$ cat config.mk
export PLATFORM = ihp-sg13g2
export DESIGN_NAME = mem_req_ctrl_flat
export DESIGN_NICKNAME = d
export VERILOG_FILES = /design/src/rtl/mem_req_ctrl_if.sv /design/src/rtl/mem_req_ctrl.sv /design/src/flat_wrapper.sv
export SDC_FILE = /design/constraint.sdc
export NUM_CORES = 1
export LEC_CHECK = 0
export ABC_CLOCK_PERIOD_IN_PS = 1380
export BUFFER_PORTS_ARGS = -buffer_cell sg13g2_buf_2
export CORE_MARGIN = 24
export CORE_UTILIZATION = 30
export CTS_CLUSTER_SIZE = 6
export DETAILED_ROUTE_END_ITERATION = 12
export GPL_TIMING_DRIVEN = 0
export HOLD_SLACK_MARGIN = 0.05
export PLACE_DENSITY_LB_ADDON = 0.12
export REMOVE_ABC_BUFFERS = 1
export SLEW_MARGIN = 0
export SYNTH_ARGS = -nofsm -noshare
export SYNTH_HDL_FRONTEND = slang
export SYNTH_SLANG_ARGS = --single-unit
export TNS_END_PERCENT = 10
$ cat constraint.sdc
create_clock -name clk -period 1.38 [get_ports clk]
set_input_delay 0.276 -clock clk [delete_from_list [all_inputs] [get_ports clk]]
set_output_delay 0.276 -clock clk [all_outputs]
set_load 0.01 [all_outputs]
$ cat src/rtl/mem_req_ctrl_if.sv
// Handshake bundle between the M-stage pipeline, mem_req_ctrl and the data memory.
// The slave modport is the controller's view; master is the surrounding environment's view.
interface mem_req_ctrl_if #(
    parameter int DATA_W = 16
);
    logic              readEnM;
    logic              memWrtM;
    logic [DATA_W-1:0] aluFinalM;
    logic [DATA_W-1:0] wrtDataM;
    logic              memStall;
    logic              memDone;
    logic [DATA_W-1:0] memDataOut;
    logic              memEn;
    logic              memWr;
    logic [DATA_W-1:0] memAddr;
    logic [DATA_W-1:0] memDataIn;
    logic              stallM;
    logic [DATA_W-1:0] readDataM;
    logic              readValidM;
    logic              errM;

    modport slave (
        input  readEnM, memWrtM, aluFinalM, wrtDataM,
        input  memStall, memDone, memDataOut,
        output memEn, memWr, memAddr, memDataIn,
        output stallM, readDataM, readValidM, errM
    );

    modport master (
        output readEnM, memWrtM, aluFinalM, wrtDataM,
        output memStall, memDone, memDataOut,
        input  memEn, memWr, memAddr, memDataIn,
        input  stallM, readDataM, readValidM, errM
    );
endinterface

$ cat src/rtl/mem_req_ctrl.sv
// M-stage memory request controller: issues one access per M instruction, stalls the
// pipeline until completion, registers load data and flags misalignment or timeout.
module mem_req_ctrl #(
    parameter int DATA_W = 16
) (
    input  logic           clk,
    input  logic           rst,
    mem_req_ctrl_if.slave  io_bus
);

    typedef enum logic [1:0] {
        S_IDLE = 2'd0,
        S_REQ  = 2'd1,
        S_WAIT = 2'd2,
        S_DONE = 2'd3
    } state_t;

    state_t            r_state;
    state_t            w_next;

    logic [DATA_W-1:0] r_addr;
    logic [DATA_W-1:0] r_wdata;
    logic              r_wr;
    logic [3:0]        r_cnt;
    logic [DATA_W-1:0] r_rdata;
    logic              r_rvalid;
    logic              r_err;

    logic              w_req;
    logic              w_aligned;
    logic              w_stall;
    logic              w_en;
    logic              w_latch;
    logic              w_capture;
    logic              w_timeout;
    logic              w_misalign;
    logic              w_cnt_clr;
    logic              w_cnt_inc;

    assign w_req     = io_bus.readEnM | io_bus.memWrtM;
    assign w_aligned = ~io_bus.aluFinalM[0];

    // memDone only counts in unstalled REQ and in WAIT; DONE ignores every input
    always_comb begin
        w_next     = r_state;
        w_stall    = 1'b0;
        w_en       = 1'b0;
        w_latch    = 1'b0;
        w_capture  = 1'b0;
        w_timeout  = 1'b0;
        w_misalign = 1'b0;
        w_cnt_clr  = 1'b0;
        w_cnt_inc  = 1'b0;
        case (r_state)
            S_IDLE: begin
                if (w_req) begin
                    if (w_aligned) begin
                        w_stall = 1'b1;
                        w_latch = 1'b1;
                        w_next  = S_REQ;
                    end else begin
                        w_misalign = 1'b1;
                    end
                end
            end
            S_REQ: begin
                w_en    = 1'b1;
                w_stall = 1'b1;
                if (!io_bus.memStall) begin
                    if (io_bus.memDone) begin
                        w_capture = ~r_wr;
                        w_next    = S_DONE;
                    end else begin
                        w_cnt_clr = 1'b1;
                        w_next    = S_WAIT;
                    end
                end
            end
            S_WAIT: begin
                w_stall   = 1'b1;
                w_cnt_inc = 1'b1;
                if (io_bus.memDone) begin
                    w_capture = ~r_wr;
                    w_next    = S_DONE;
                end else if (r_cnt == 4'hF) begin
                    w_timeout = 1'b1;
                    w_next    = S_DONE;
                end
            end
            S_DONE: begin
                w_next = S_IDLE;
            end
            default: begin
                w_next = S_IDLE;
            end
        endcase
    end

    always_ff @(posedge clk) begin
        if (rst) begin
            r_state <= S_IDLE;
        end else begin
            r_state <= w_next;
        end
    end

    always_ff @(posedge clk) begin
        if (rst) begin
            r_addr   <= '0;
            r_wdata  <= '0;
            r_wr     <= 1'b0;
            r_cnt    <= 4'd0;
            r_rdata  <= '0;
            r_rvalid <= 1'b0;
            r_err    <= 1'b0;
        end else begin
            if (w_latch) begin
                r_addr  <= io_bus.aluFinalM;
                r_wdata <= io_bus.wrtDataM;
                r_wr    <= io_bus.memWrtM;
            end
            if (w_cnt_clr) begin
                r_cnt <= 4'd0;
            end else if (w_cnt_inc) begin
                r_cnt <= r_cnt + 4'd1;
            end
            if (w_capture) begin
                r_rdata <= io_bus.memDataOut;
            end else if (w_timeout) begin
                r_rdata <= '0;
            end
            // Both flags are one-cycle pulses landing in DONE (or the IDLE cycle after a misaligned request)
            r_rvalid <= w_capture;
            r_err    <= w_misalign | w_timeout;
        end
    end

    assign io_bus.memEn      = w_en;
    assign io_bus.memWr      = r_wr;
    assign io_bus.memAddr    = r_addr;
    assign io_bus.memDataIn  = r_wdata;
    assign io_bus.stallM     = w_stall;
    assign io_bus.readDataM  = r_rdata;
    assign io_bus.readValidM = r_rvalid;
    assign io_bus.errM       = r_err;

endmodule

$ cat src/flat_wrapper.sv
// flat-port wrapper written by rule: the top's interface ports become plain ports
module mem_req_ctrl_flat 
#(
    parameter int DATA_W = 16
)
  (clk, rst, io_bus_readEnM, io_bus_memWrtM, io_bus_aluFinalM, io_bus_wrtDataM, io_bus_memStall, io_bus_memDone, io_bus_memDataOut, io_bus_memEn, io_bus_memWr, io_bus_memAddr, io_bus_memDataIn, io_bus_stallM, io_bus_readDataM, io_bus_readValidM, io_bus_errM);
  mem_req_ctrl_if #(.DATA_W(DATA_W)) io_bus_i ();
  input  logic clk;
  input  logic rst;
  input wire logic [$bits(io_bus_i.readEnM)-1:0] io_bus_readEnM;
  input wire logic [$bits(io_bus_i.memWrtM)-1:0] io_bus_memWrtM;
  input wire logic [$bits(io_bus_i.aluFinalM)-1:0] io_bus_aluFinalM;
  input wire logic [$bits(io_bus_i.wrtDataM)-1:0] io_bus_wrtDataM;
  input wire logic [$bits(io_bus_i.memStall)-1:0] io_bus_memStall;
  input wire logic [$bits(io_bus_i.memDone)-1:0] io_bus_memDone;
  input wire logic [$bits(io_bus_i.memDataOut)-1:0] io_bus_memDataOut;
  output wire logic [$bits(io_bus_i.memEn)-1:0] io_bus_memEn;
  output wire logic [$bits(io_bus_i.memWr)-1:0] io_bus_memWr;
  output wire logic [$bits(io_bus_i.memAddr)-1:0] io_bus_memAddr;
  output wire logic [$bits(io_bus_i.memDataIn)-1:0] io_bus_memDataIn;
  output wire logic [$bits(io_bus_i.stallM)-1:0] io_bus_stallM;
  output wire logic [$bits(io_bus_i.readDataM)-1:0] io_bus_readDataM;
  output wire logic [$bits(io_bus_i.readValidM)-1:0] io_bus_readValidM;
  output wire logic [$bits(io_bus_i.errM)-1:0] io_bus_errM;
  assign io_bus_i.readEnM = io_bus_readEnM;
  assign io_bus_i.memWrtM = io_bus_memWrtM;
  assign io_bus_i.aluFinalM = io_bus_aluFinalM;
  assign io_bus_i.wrtDataM = io_bus_wrtDataM;
  assign io_bus_i.memStall = io_bus_memStall;
  assign io_bus_i.memDone = io_bus_memDone;
  assign io_bus_i.memDataOut = io_bus_memDataOut;
  assign io_bus_memEn = io_bus_i.memEn;
  assign io_bus_memWr = io_bus_i.memWr;
  assign io_bus_memAddr = io_bus_i.memAddr;
  assign io_bus_memDataIn = io_bus_i.memDataIn;
  assign io_bus_stallM = io_bus_i.stallM;
  assign io_bus_readDataM = io_bus_i.readDataM;
  assign io_bus_readValidM = io_bus_i.readValidM;
  assign io_bus_errM = io_bus_i.errM;
  mem_req_ctrl #(.DATA_W(DATA_W)) u_core (.clk(clk), .rst(rst), .io_bus(io_bus_i));
endmodule
==> results of run 1 <==
[layer usage]
| layer | up-vias | routed length [um] | part of all wire (%) | track usage [%] |
|---|---|---|---|---|
| Metal1 | 1353 | - | - | - |
| Metal2 | 1054 | 6310 | 52 | 12.1 |
| Metal3 | 10 | 5780 | 48 | 9.22 |
| Metal4 | 0 | 29 | 0.24 | 0 |
| Metal5 | - | 0 | 0 | 0 |
[logic make-up after synthesis]
group                     after synthesis  share of synthesized area [%]
DFF                                    57                           55.7
and+or+nand+nor                       138                           24.0
buffers and inverters                  28                           7.35
xor gates and xnor gates                4                           1.16
AOI/OAI and AO/OA                      54                           11.6
other                                   1                          0.145
[through the flow]
stage          cells  utilization [%]
3_3_place_gp     419             37.4
2_1_floorplan    313                -
4_1_cts          482             41.9
3_5_place_dp     458             39.2
5_1_grt          483             42.0
6_report         483             42.0
[power by group through the flow]
stage                     registers, uW  logic [uW]  clock network (uW)
after floorplan                    2410         187                   0
after global placement             2400         390                   0
after detailed placement           2400         398                   0
after CTS                          2380         401                1450
after global routing               2390         445                1530
final                              2380         399                1390
[layout by cell type, fill, tap and decap left out, types with 2 or more instances in the layout]
| master | n |
|---|---|
| sg13g2_nand2b_1 | 50 |
| sg13g2_buf_8 | 16 |
| sg13g2_and2_1 | 2 |
| sg13g2_nand4_1 | 17 |
| sg13g2_and3_1 | 2 |
| sg13g2_nor2b_1 | 3 |
| sg13g2_nor2_1 | 9 |
| sg13g2_buf_2 | 112 |
| sg13g2_buf_1 | 34 |
| sg13g2_tiehi | 57 |
| sg13g2_o21ai_1 | 3 |
| sg13g2_inv_1 | 9 |
| sg13g2_a21oi_1 | 33 |
| sg13g2_dfrbpq_1 | 57 |
| sg13g2_nand2_1 | 50 |
| sg13g2_a221oi_1 | 16 |
| sg13g2_xor2_1 | 3 |
[flip-flops by register name (all words and copies together), names as in the netlist]
register and flops:
u_core.io_bus.errM 1, u_core.io_bus.memAddr 16, u_core.io_bus.memDataIn 16, u_core.io_bus.memWr 1, u_core.io_bus.readDataM 16, u_core.io_bus.readValidM 1, u_core.r_cnt 4, u_core.r_state 2
[what timing repair did]
item                       4_1_cts  5_1_grt
resized for setup                1        5
setup endpoints to repair       11       23
setup buffers                    0        1
hold buffers                     0        0
pin swaps                        0        1
[worst max-delay path: stages (launching register included)]
cell             delay [ns]
sg13g2_dfrbpq_1        0.23
sg13g2_nor4_2          0.21
sg13g2_buf_2           0.17
sg13g2_buf_2           0.15
sg13g2_buf_1           0.17
sg13g2_nand2b_1        0.11
sg13g2_a21oi_1         0.06
[final cells by class]
type	instances	area [um2]	area share, %
multi-input combinational	196	1840	27.3
clock inverter	7	38.1	0.564
inverter	3	18.1	0.268
timing repair buffer	146	1260	18.7
sequential	57	2790	41.3
clock buffer	17	392	5.80
tie	57	414	6.12
[path summary, 6_finish.rpt]
path / startpoint / endpoint / slack [ns]
setup / recovery: u_core.r_state[1] / u_core.io_bus.memAddr[8] / 0.15
hold / removal: io_bus_aluFinalM[14] / u_core.io_bus.memAddr[14] / 0.12
setup reg to reg: u_core.r_state[1] / u_core.io_bus.memAddr[8] / 0.15
hold reg to reg: u_core.io_bus.memAddr[0] / u_core.io_bus.memAddr[0] / 0.28
==> implementation parameters, run 1 <==
Parameter                              Value

Critical path
  Critical-path maximum fanout ... 8
  Data required, critical path ... 1.58 ns
  Kind of start point of the critical path ... flop
  Arrival time reported for the critical path endpoint ... about 1.4 ns
  Setup crit end kind ... flop
  Crit path kind ... flop to flop
  Number of cells on the worst reg-to-reg path ... 6

Layout
  Total number of nets in the final design ... 532
  Layout fillers ... about 1100
  Antenna Cells ... 0
  Area added between synthesis and finish ... 34.9%
  Layout cell share with drive strength beyond 1 ... approximately 27%
  Cell area after layout ... about 0.0068 mm2

Floorplan
  Die Footprint ... between 0.03 and 0.04 mm2
  Overall die height ... about 180 um
  Number of well-tap cells placed ... 0
  X dimension of the die ... roughly 180 um
  Cell row count ... 33
  Core area ... between 0.015 and 0.02 mm2
  I/O pins ... approximately 110
  Initial core utilization ... a little under a third

Place
  Worst slack at placement ... -0.141 ns
  Sum of net half-perimeters after detailed placement ... about 9600 um
  Number of buffers added on ports ... 106
  Area after detailed placement ... around 0.0063 mm2
  Final GP Congestion ... 0.564

Synthesis
  Area contributors post-synth ... sg13g2_dfrbpq_1 56%, sg13g2_nand2b_1 9.1%, sg13g2_nand2_1 7.2%, sg13g2_a21oi_1 6.0%, sg13g2_a221oi_1 4.6%
  Number of synthesized register bits ... 57
  Library cell with the highest instance count after synthesis ... sg13g2_dfrbpq_1
  Largest area contributor in the netlist ... sg13g2_dfrbpq_1
  Main synth FF type ... sg13g2_dfrbpq_1
  Library cells used by synthesis ... 27
  Number of instances in the synthesized netlist ... between 200 and 300
  Syn. warnings ... 1
  Leading post-synthesis cells by instance count ... 57 x sg13g2_dfrbpq_1, 50 x sg13g2_nand2_1, 50 x sg13g2_nand2b_1, 33 x sg13g2_a21oi_1, 17 x sg13g2_nand4_1
  Area fraction of the dominant cell type after synthesis ... between 50% and 60%
  Post-synthesis instance area ... 0.00501 mm2
  Per-instance average area after synthesis ... 17.8 um2
  Sequential share of the synthesized area ... 55.7%

CTS
  Clock tree from TritonCTS ... done
  Worst-path clk slew ... 0.03 ns
  Largest buffer count on any clock path ... 2
  Number of CTS-inserted buffers ... 17
  H-tree level count ... 4
  Clock root cell ... sg13g2_buf_4
  Worst-skew pair later-pin latency ... between 0.3 and 0.4 ns
  Sink count of the clock tree ... between 50 and 60

Route
  DRC violation count after routing ... 0
  Routed vias/inst ... between 5 and 6
  Via count ... around 2400
  Total detailed-routing wirelength ... 12100 um
  Iteration count of the initial detailed-routing pass ... 4
  Number of design-rule violations left by the first detailed-router iteration ... 90
  Drt wl/cell ... around 25 um
  Final antenna-violating net count ... 0

Pwr
  Sequential power share ... roughly 57%
  Static Leak ... just over 0.6 uW
  Total power divided by cell area ... 617 mW/mm2
  Internal Dissipation ... around 3400 uW
  Part of the total power dissipated in combinational logic ... a little under a tenth
  Sw Pwr ... 752 uW
  Power share of the clock group ... 33.4%
  Peak supply drop ... a little over 8 mV
  Total power draw ... roughly 4200 uW
  Switching share of total power ... 18.0%

Global routing
  Global-route usage over all layers ... approximately 5.3%
  Via count of the first global-routing pass ... 2609
  Total congestion overflow after global routing ... 0
  Number of antenna violations at the first check in global routing ... 0
  Global-route wire length before repair ... 17900 um
  Maximum number of pins on one net before global-route repair ... 17

Timing
  Max-fanout violation count ... 1
  Final setup violating endpoints ... 0
  Total negative setup slack ... 0 ns
  Final hold violations ... 0
  Post-route clock period utilization ... a little under 90%
  Post-layout worst setup margin ... between 0.1 and 0.15 ns
  Hold slack ... between 0.1 and 0.15 ns
  Timing-limited maximum frequency ... between 0.8 and 0.9 GHz
  Worst rel slew slack ... 91.1%
  Worst clock skew ... just over 0.009 ns
  Fin. max-slew vios ... 0
  Worst Tran Pin Value ... 0.224 ns
  Final critical path time including I/O delays and setup ... 1.23 ns

Job
  Number of maximum-capacitance constraint violations ... 0

Outcome
  Outcome ... complete, but fails checks
  Violations in the final reports ... max-fanout violations

Worst hold path
  Min-Delay Path Class ... primary input to flop
  Number of cells traversed by the worst hold path ... 3
No activity file was read; power rests on OpenSTA's default activity.
==> run 2, diff against run 1 <==
- CORE_MARGIN: 24 -> 20
- GPL_TIMING_DRIVEN: 0 -> 1
==> implementation parameters, run 2 (synthesized netlist as in run 1, its figures left out) <==
Parameter                              Value

Global routing
  Global-route usage over all layers ... 5.46% (+0.19 points)
  Global-route wire length before repair ... 17300 um (-3.2%)
  Number of antenna violations at the first check in global routing ... 0 (unchanged)
  Via count of the first global-routing pass ... 2717 (+4.1%)
  Total congestion overflow after global routing ... 0 (unchanged)
  Maximum number of pins on one net before global-route repair ... 17 (unchanged)

CTS
  Clock root cell ... sg13g2_buf_4
  Hold-fix buffers at CTS ... 0 (unchanged)
  Clock tree from TritonCTS ... done
  Largest buffer count on any clock path ... 2 (unchanged)
  Number of gates resized after cts ... 0 (-1)
  Sink count of the clock tree ... 57 (unchanged)
  Worst-skew pair later-pin latency ... 0.33 ns (about the same)
  H-tree level count ... 4 (unchanged)
  Number of CTS-inserted buffers ... 17 (unchanged)
  Setup Buffers After CTS ... 0 (unchanged)
  Worst-path clk slew ... 0.03 ns (about the same)

Place
  Worst slack at placement ... 0.216 ns (+0.357 ns)
  Sum of net half-perimeters after detailed placement ... 8970 um (-7.0%)
  Area after detailed placement ... 0.00642 mm2 (+1.7%)
  Final GP Congestion ... 0.533 (-5.6%)
  Number of buffers added on ports ... 106 (unchanged)

Timing
  Final hold violations ... 0 (unchanged)
  Final critical path time including I/O delays and setup ... 1.21 ns (-0.0262 ns)
  Timing-limited maximum frequency ... 0.829 GHz (+2.2%)
  Fin. max-slew vios ... 0 (unchanged)
  Worst Tran Pin Value ... 0.210 ns (-0.0136 ns)
  Post-layout worst setup margin ... 0.174 ns (+0.0262 ns)
  Unrepaired setup endpoints after global routing ... false
  Max-fanout violation count ... 1 (unchanged)
  Hold slack ... 0.118 ns (+0.00230 ns)
  Worst rel slew slack ... 91.6% (+0.54 points)
  Worst clock skew ... 0.00429 ns (-0.00477 ns)
  Final setup violating endpoints ... 0 (unchanged)
  Post-route clock period utilization ... 87.4% (-1.9 points)

Route
  Iteration count of the initial detailed-routing pass ... 4 (unchanged)
  Via count ... 2447 (+1.2%)
  Number of design-rule violations left by the first detailed-router iteration ... 70 (-22%)
  Routed vias/inst ... 5.01 (+0.20%)
  Total detailed-routing wirelength ... 11300 um (-6.9%)
  DRC violation count after routing ... 0 (unchanged)
  Final antenna-violating net count ... 0 (unchanged)
  Drt wl/cell ... 23.1 um (-7.9%)

Pwr
  Part of the total power dissipated in combinational logic ... 9.7% (about the same)
  Internal Dissipation ... 3440 uW (+0.49%)
  Sw Pwr ... 756 uW (+0.57%)
  Power share of the clock group ... 33.4% (about the same)
  Sequential power share ... 56.9% (-0.2 points)
  Total power divided by cell area ... 612 mW/mm2 (-0.78%)
  Static Leak ... 0.602 uW (-0.25%)
  Peak supply drop ... 11.1 mV (+36%)
  Switching share of total power ... 18.0% (about the same)
  Total power draw ... 4190 uW (+0.50%)

Critical path
  Slowest cell on crit path ... sg13g2_dfrbpq_1
  Crit path kind ... flop to primary output
  Critical-path maximum fanout ... 7 (-1)
  Data required, critical path ... 1.10 ns (-0.48 ns)
  Arrival time reported for the critical path endpoint ... 0.93 ns (-0.50 ns)
  CP peak stage delay ... 0.26 ns (+0.03 ns)
  Crit path buf inv count ... 1 (-2)
  Cell family contributing the most delay on the critical path ... flip-flops
  Kind of start point of the critical path ... flop
  Setup crit end kind ... primary output
  Register-to-Register Setup Slack ... 0.28 ns (+0.13 ns)
  Crit path cell chain ... nor2_1 -> o21ai_1 -> and2_1 -> buf_2

Worst hold path
  Min-Delay Path Class ... primary input to flop

Outcome
  Violations in the final reports ... max-fanout violations
  Outcome ... complete, but fails checks

Floorplan
  Core area ... 0.0160 mm2 (-0.37%)
  Die Footprint ... 0.0286 mm2 (-8.8%)
  Initial core utilization ... 31.2% (+0.12 points)
  Overall die height ... 169 um (-4.5%)
  Number of well-tap cells placed ... 0 (unchanged)
  I/O pins ... 107 (unchanged)
  X dimension of the die ... 169 um (-4.5%)
  Cell row count ... 33 (unchanged)

Layout
  Total number of nets in the final design ... 537 (+0.94%)
  Area added between synthesis and finish ... 36.6%
  Antenna Cells ... 0 (unchanged)
  Cell area after layout ... 0.00685 mm2 (+1.3%)
  Commonest non-fill, non-tap cell in the layout ... sg13g2_buf_2
  Commonest cells after routing, fill and taps aside ... 109 x sg13g2_buf_2, 57 x sg13g2_dfrbpq_1, 57 x sg13g2_tiehi
  Layout cell share with drive strength beyond 1 ... 27.3% (-0.075 points)

Job
  Number of maximum-capacitance constraint violations ... 0 (unchanged)
==> run 2: final cells by class <==
cell class | instances | area [um2]
Fill cell | 1032 | 9200
Sequential cell | 57 | 2790
Clock inverter | 7 | 38.1
Timing Repair Buffer | 151 | 1350
Multi-Input combinational cell | 196 | 1840
Inverter | 3 | 18.1
Tie cell | 57 | 414
Clock buffer | 17 | 392
==> run 2: tightest hold or removal path: stages <==
cell and delay (ns):
sg13g2_buf_2 0.06, sg13g2_nand2_1 0.03, sg13g2_a21oi_1 0.04
==> run 2: per-stage QoR <==
stage	instances	setup TNS, ns	utilization, %
6_report	488	0	42.7
5_1_grt	488	0	42.7
4_1_cts	488	0	42.7
3_5_place_dp	464	0	40.0
3_3_place_gp	464	0	40.0
2_1_floorplan	313	-19.15	-
==> run 2: power by group through the flow <==
stage / combinational [uW] / sequential (uW) / clock [uW]
floorplan: 187 / 2410 / 0
global placement: 408 / 2410 / 0
detailed placement: 411 / 2410 / 0
CTS: 413 / 2380 / 1440
global route: 457 / 2390 / 1510
finish: 407 / 2380 / 1400
==> run 2: worst paths after layout <==
kind | from | to | depth (start not counted)
max reg2reg | u_core.r_state[0] | u_core.io_bus.readDataM[6] | 6
max | u_core.r_state[1] | io_bus_stallM | 4
min reg2reg | u_core.io_bus.memAddr[0] | u_core.io_bus.memAddr[0] | 2
min | io_bus_wrtDataM[5] | u_core.io_bus.memDataIn[5] | 3
==> run 2: per-layer routing <==
| metal | GRT usage [%] | part of all wire [%] | wire, um |
|---|---|---|---|
| Metal3 | 9.78 | 50 | 5650 |
| Metal4 | 0 | 0.34 | 38 |
| Metal5 | 0 | 0 | 0 |
| Metal2 | 12.3 | 50 | 5590 |
==> run 3, diff against run 2 <==
- CORE_ASPECT_RATIO: unset -> 1.25
- CORE_UTILIZATION: 30 -> 55
- PLACE_DENSITY: unset -> 0.88
- PLACE_DENSITY_LB_ADDON: 0.12 -> unset
==> implementation parameters, run 3 (synthesized netlist as in run 1, its figures left out) <==
Parameter                              Value

Global routing
  Global-route wire length before repair ... 16600 um (-4.4%)
  Via count of the first global-routing pass ... 2557 (-5.9%)
  Total congestion overflow after global routing ... 0 (unchanged)
  Number of antenna violations at the first check in global routing ... 0 (unchanged)
  Global-route usage over all layers ... 8.27% (+2.8 points)
  Maximum number of pins on one net before global-route repair ... 17 (unchanged)

Layout
  Area added between synthesis and finish ... 35.1%
  Commonest cells after routing, fill and taps aside ... 106 x sg13g2_buf_2, 57 x sg13g2_dfrbpq_1, 57 x sg13g2_tiehi
  Commonest non-fill, non-tap cell in the layout ... sg13g2_buf_2
  Total number of nets in the final design ... 535 (-0.37%)
  Total area of sequential cells ... 0.00279 mm2 (unchanged)
  Antenna Cells ... 0 (unchanged)
  Layout fillers ... 358 (-65%)
  Layout cell share with drive strength beyond 1 ... 25.9% (-1.3 points)
  Non-Filler Instances ... 486 (-0.41%)
  Cell area after layout ... 0.00677 mm2 (-1.1%)
  Area of combinational cells with multiple inputs ... 0.00184 mm2 (unchanged)

Critical path
  Arrival time reported for the critical path endpoint ... 0.92 ns (about the same)
  Critical-path maximum fanout ... 8 (+1)
  Kind of start point of the critical path ... flop
  CP peak stage delay ... 0.26 ns (about the same)
  Data required, critical path ... 1.10 ns (about the same)
  Number of cells on the worst reg-to-reg path ... 6 (unchanged)
  Setup crit end kind ... primary output
  Crit path cell chain ... nor2_1 -> o21ai_1 -> and2_1 -> buf_2
  Crit path kind ... flop to primary output
  Slowest cell on crit path ... sg13g2_dfrbpq_1
  Register-to-Register Setup Slack ... 0.20 ns (-0.08 ns)
  Reg-to-Reg End ... u_core.io_bus.readDataM[0]
  Reg-to-reg critical path startpoint ... u_core.r_state[0]
  Worst setup path startpoint ... u_core.r_state[0]

CTS
  Hold-fix buffers at CTS ... 0 (unchanged)
  Number of CTS-inserted buffers ... 17 (unchanged)
  Worst-skew pair later-pin latency ... 0.33 ns (about the same)
  Largest buffer count on any clock path ... 2 (unchanged)
  Clock tree from TritonCTS ... done
  Clock root cell ... sg13g2_buf_4
  Number of gates resized after cts ... 0 (unchanged)
  Setup Buffers After CTS ... 0 (unchanged)
  Worst-path clk slew ... 0.03 ns (about the same)
  H-tree level count ... 4 (unchanged)
  Sink count of the clock tree ... 57 (unchanged)

Floorplan
  Initial core utilization ... 57.8% (+27 points)
  I/O pins ... 107 (unchanged)
  Overall die height ... 147 um (-13%)
  Cell row count ... 27 (-18%)
  Die Footprint ... 0.0184 mm2 (-36%)
  Number of well-tap cells placed ... 0 (unchanged)
  Core area ... 0.00867 mm2 (-46%)
  X dimension of the die ... 125 um (-26%)

Route
  DRC violation count after routing ... 0 (unchanged)
  Iteration count of the initial detailed-routing pass ... 4 (unchanged)
  Final antenna-violating net count ... 0 (unchanged)
  Via count ... 2500 (+2.2%)
  Drt wl/cell ... 22.1 um (-4.3%)
  Total detailed-routing wirelength ... 10700 um (-4.7%)
  Number of design-rule violations left by the first detailed-router iteration ... 121 (+73%)
  Routed vias/inst ... 5.14 (+2.6%)

Job
  Number of maximum-capacitance constraint violations ... 0 (unchanged)

Pwr
  Peak supply drop ... 7.73 mV (-30%)
  Static Leak ... 0.165 uW (-73%)
  Total power divided by cell area ... 612 mW/mm2 (about the same)

Timing
  Worst clock skew ... 0.00451 ns (+0.000225 ns)
  Final setup violating endpoints ... 0 (unchanged)
  Timing-limited maximum frequency ... 0.837 GHz (+1.0%)
  Worst Tran Pin Value ... 0.188 ns (-0.0222 ns)
  Max-fanout violation count ... 1 (unchanged)
  Final critical path time including I/O delays and setup ... 1.19 ns (-0.0122 ns)
  Post-route clock period utilization ... 86.5% (-0.89 points)
  Post-layout worst setup margin ... 0.186 ns (+0.0122 ns)
  Worst rel slew slack ... 92.5% (+0.88 points)
  Final hold violations ... 0 (unchanged)
  Unrepaired setup endpoints after global routing ... false
  Hold slack ... 0.115 ns (-0.00290 ns)
  Fin. max-slew vios ... 0 (unchanged)

Place
  Area after detailed placement ... 0.00634 mm2 (-1.2%)
  Sum of net half-perimeters after detailed placement ... 8470 um (-5.7%)
  Worst slack at placement ... 0.143 ns (-0.0723 ns)
  Post-placement cell count ... 462 (-0.43%)
  Final GP Congestion ... 0.557 (+4.7%)
  Number of buffers added on ports ... 106 (unchanged)

Outcome
  Outcome ... complete, but fails checks
  Violations in the final reports ... max-fanout violations

Worst hold path
  Number of cells traversed by the worst hold path ... 3 (unchanged)
  Min-Delay Path Class ... primary input to flop
  End point of the worst hold path ... u_core.io_bus.memDataIn[8]
  Source of the worst hold timing path ... io_bus_wrtDataM[8]
## run 3: cell types whose count changed in the layout (fill, tap and decap cells not counted), sizes merged
cell | before | now
buf | 168 | 166
## run 3: worst max-delay path by stage
| stage | end |
|---|---|
| global route | io_bus_stallM |
| finish | io_bus_stallM |
| detailed placement | u_core.io_bus.memDataIn[6] |
| CTS | io_bus_stallM |
| global placement | u_core.io_bus.memDataIn[9] |
| floorplan | u_core.io_bus.memAddr[10] |
## run 3: final cells by class
class | instances | area share, %
Clock inverter | 7 | 0.563
Tie cell | 57 | 6.11
Inverter | 3 | 0.268
Clock buffer | 17 | 5.79
Multi-Input combinational cell | 196 | 27.2
Timing Repair Buffer | 149 | 18.8
Sequential cell | 57 | 41.2
## run 3: metrics by stage
step,total power (uW),setup TNS [ns],util (%)
2_1_floorplan,2600,-19.15,-
3_3_place_gp,2780,0,73.1
3_5_place_dp,2790,0,73.1
4_1_cts,4160,0,78.1
5_1_grt,4290,0,78.1
6_report,4150,0,78.1
## run 3: power breakdown
| group | switching, uW | internal, uW |
|---|---|---|
| clock | 484 | 886 |
| combinational | 208 | 184 |
| sequential | 33.7 | 2350 |
| total | 726 | 3420 |
## run 3: worst max-delay path, delay by kind of cell, from the launching register on
family	cells	cell delay, ns
simple gates	2	0.19
compound gates	1	0.06
buf+inv	1	0.08
flops	1	0.26
## run 3: layer usage
layer	routed length, um	track usage, %	vias up
Metal1	-	-	1362
Metal2	5670	20.7	1091
Metal3	4890	13.3	45
Metal4	186	0	2
Metal5	2	0	-
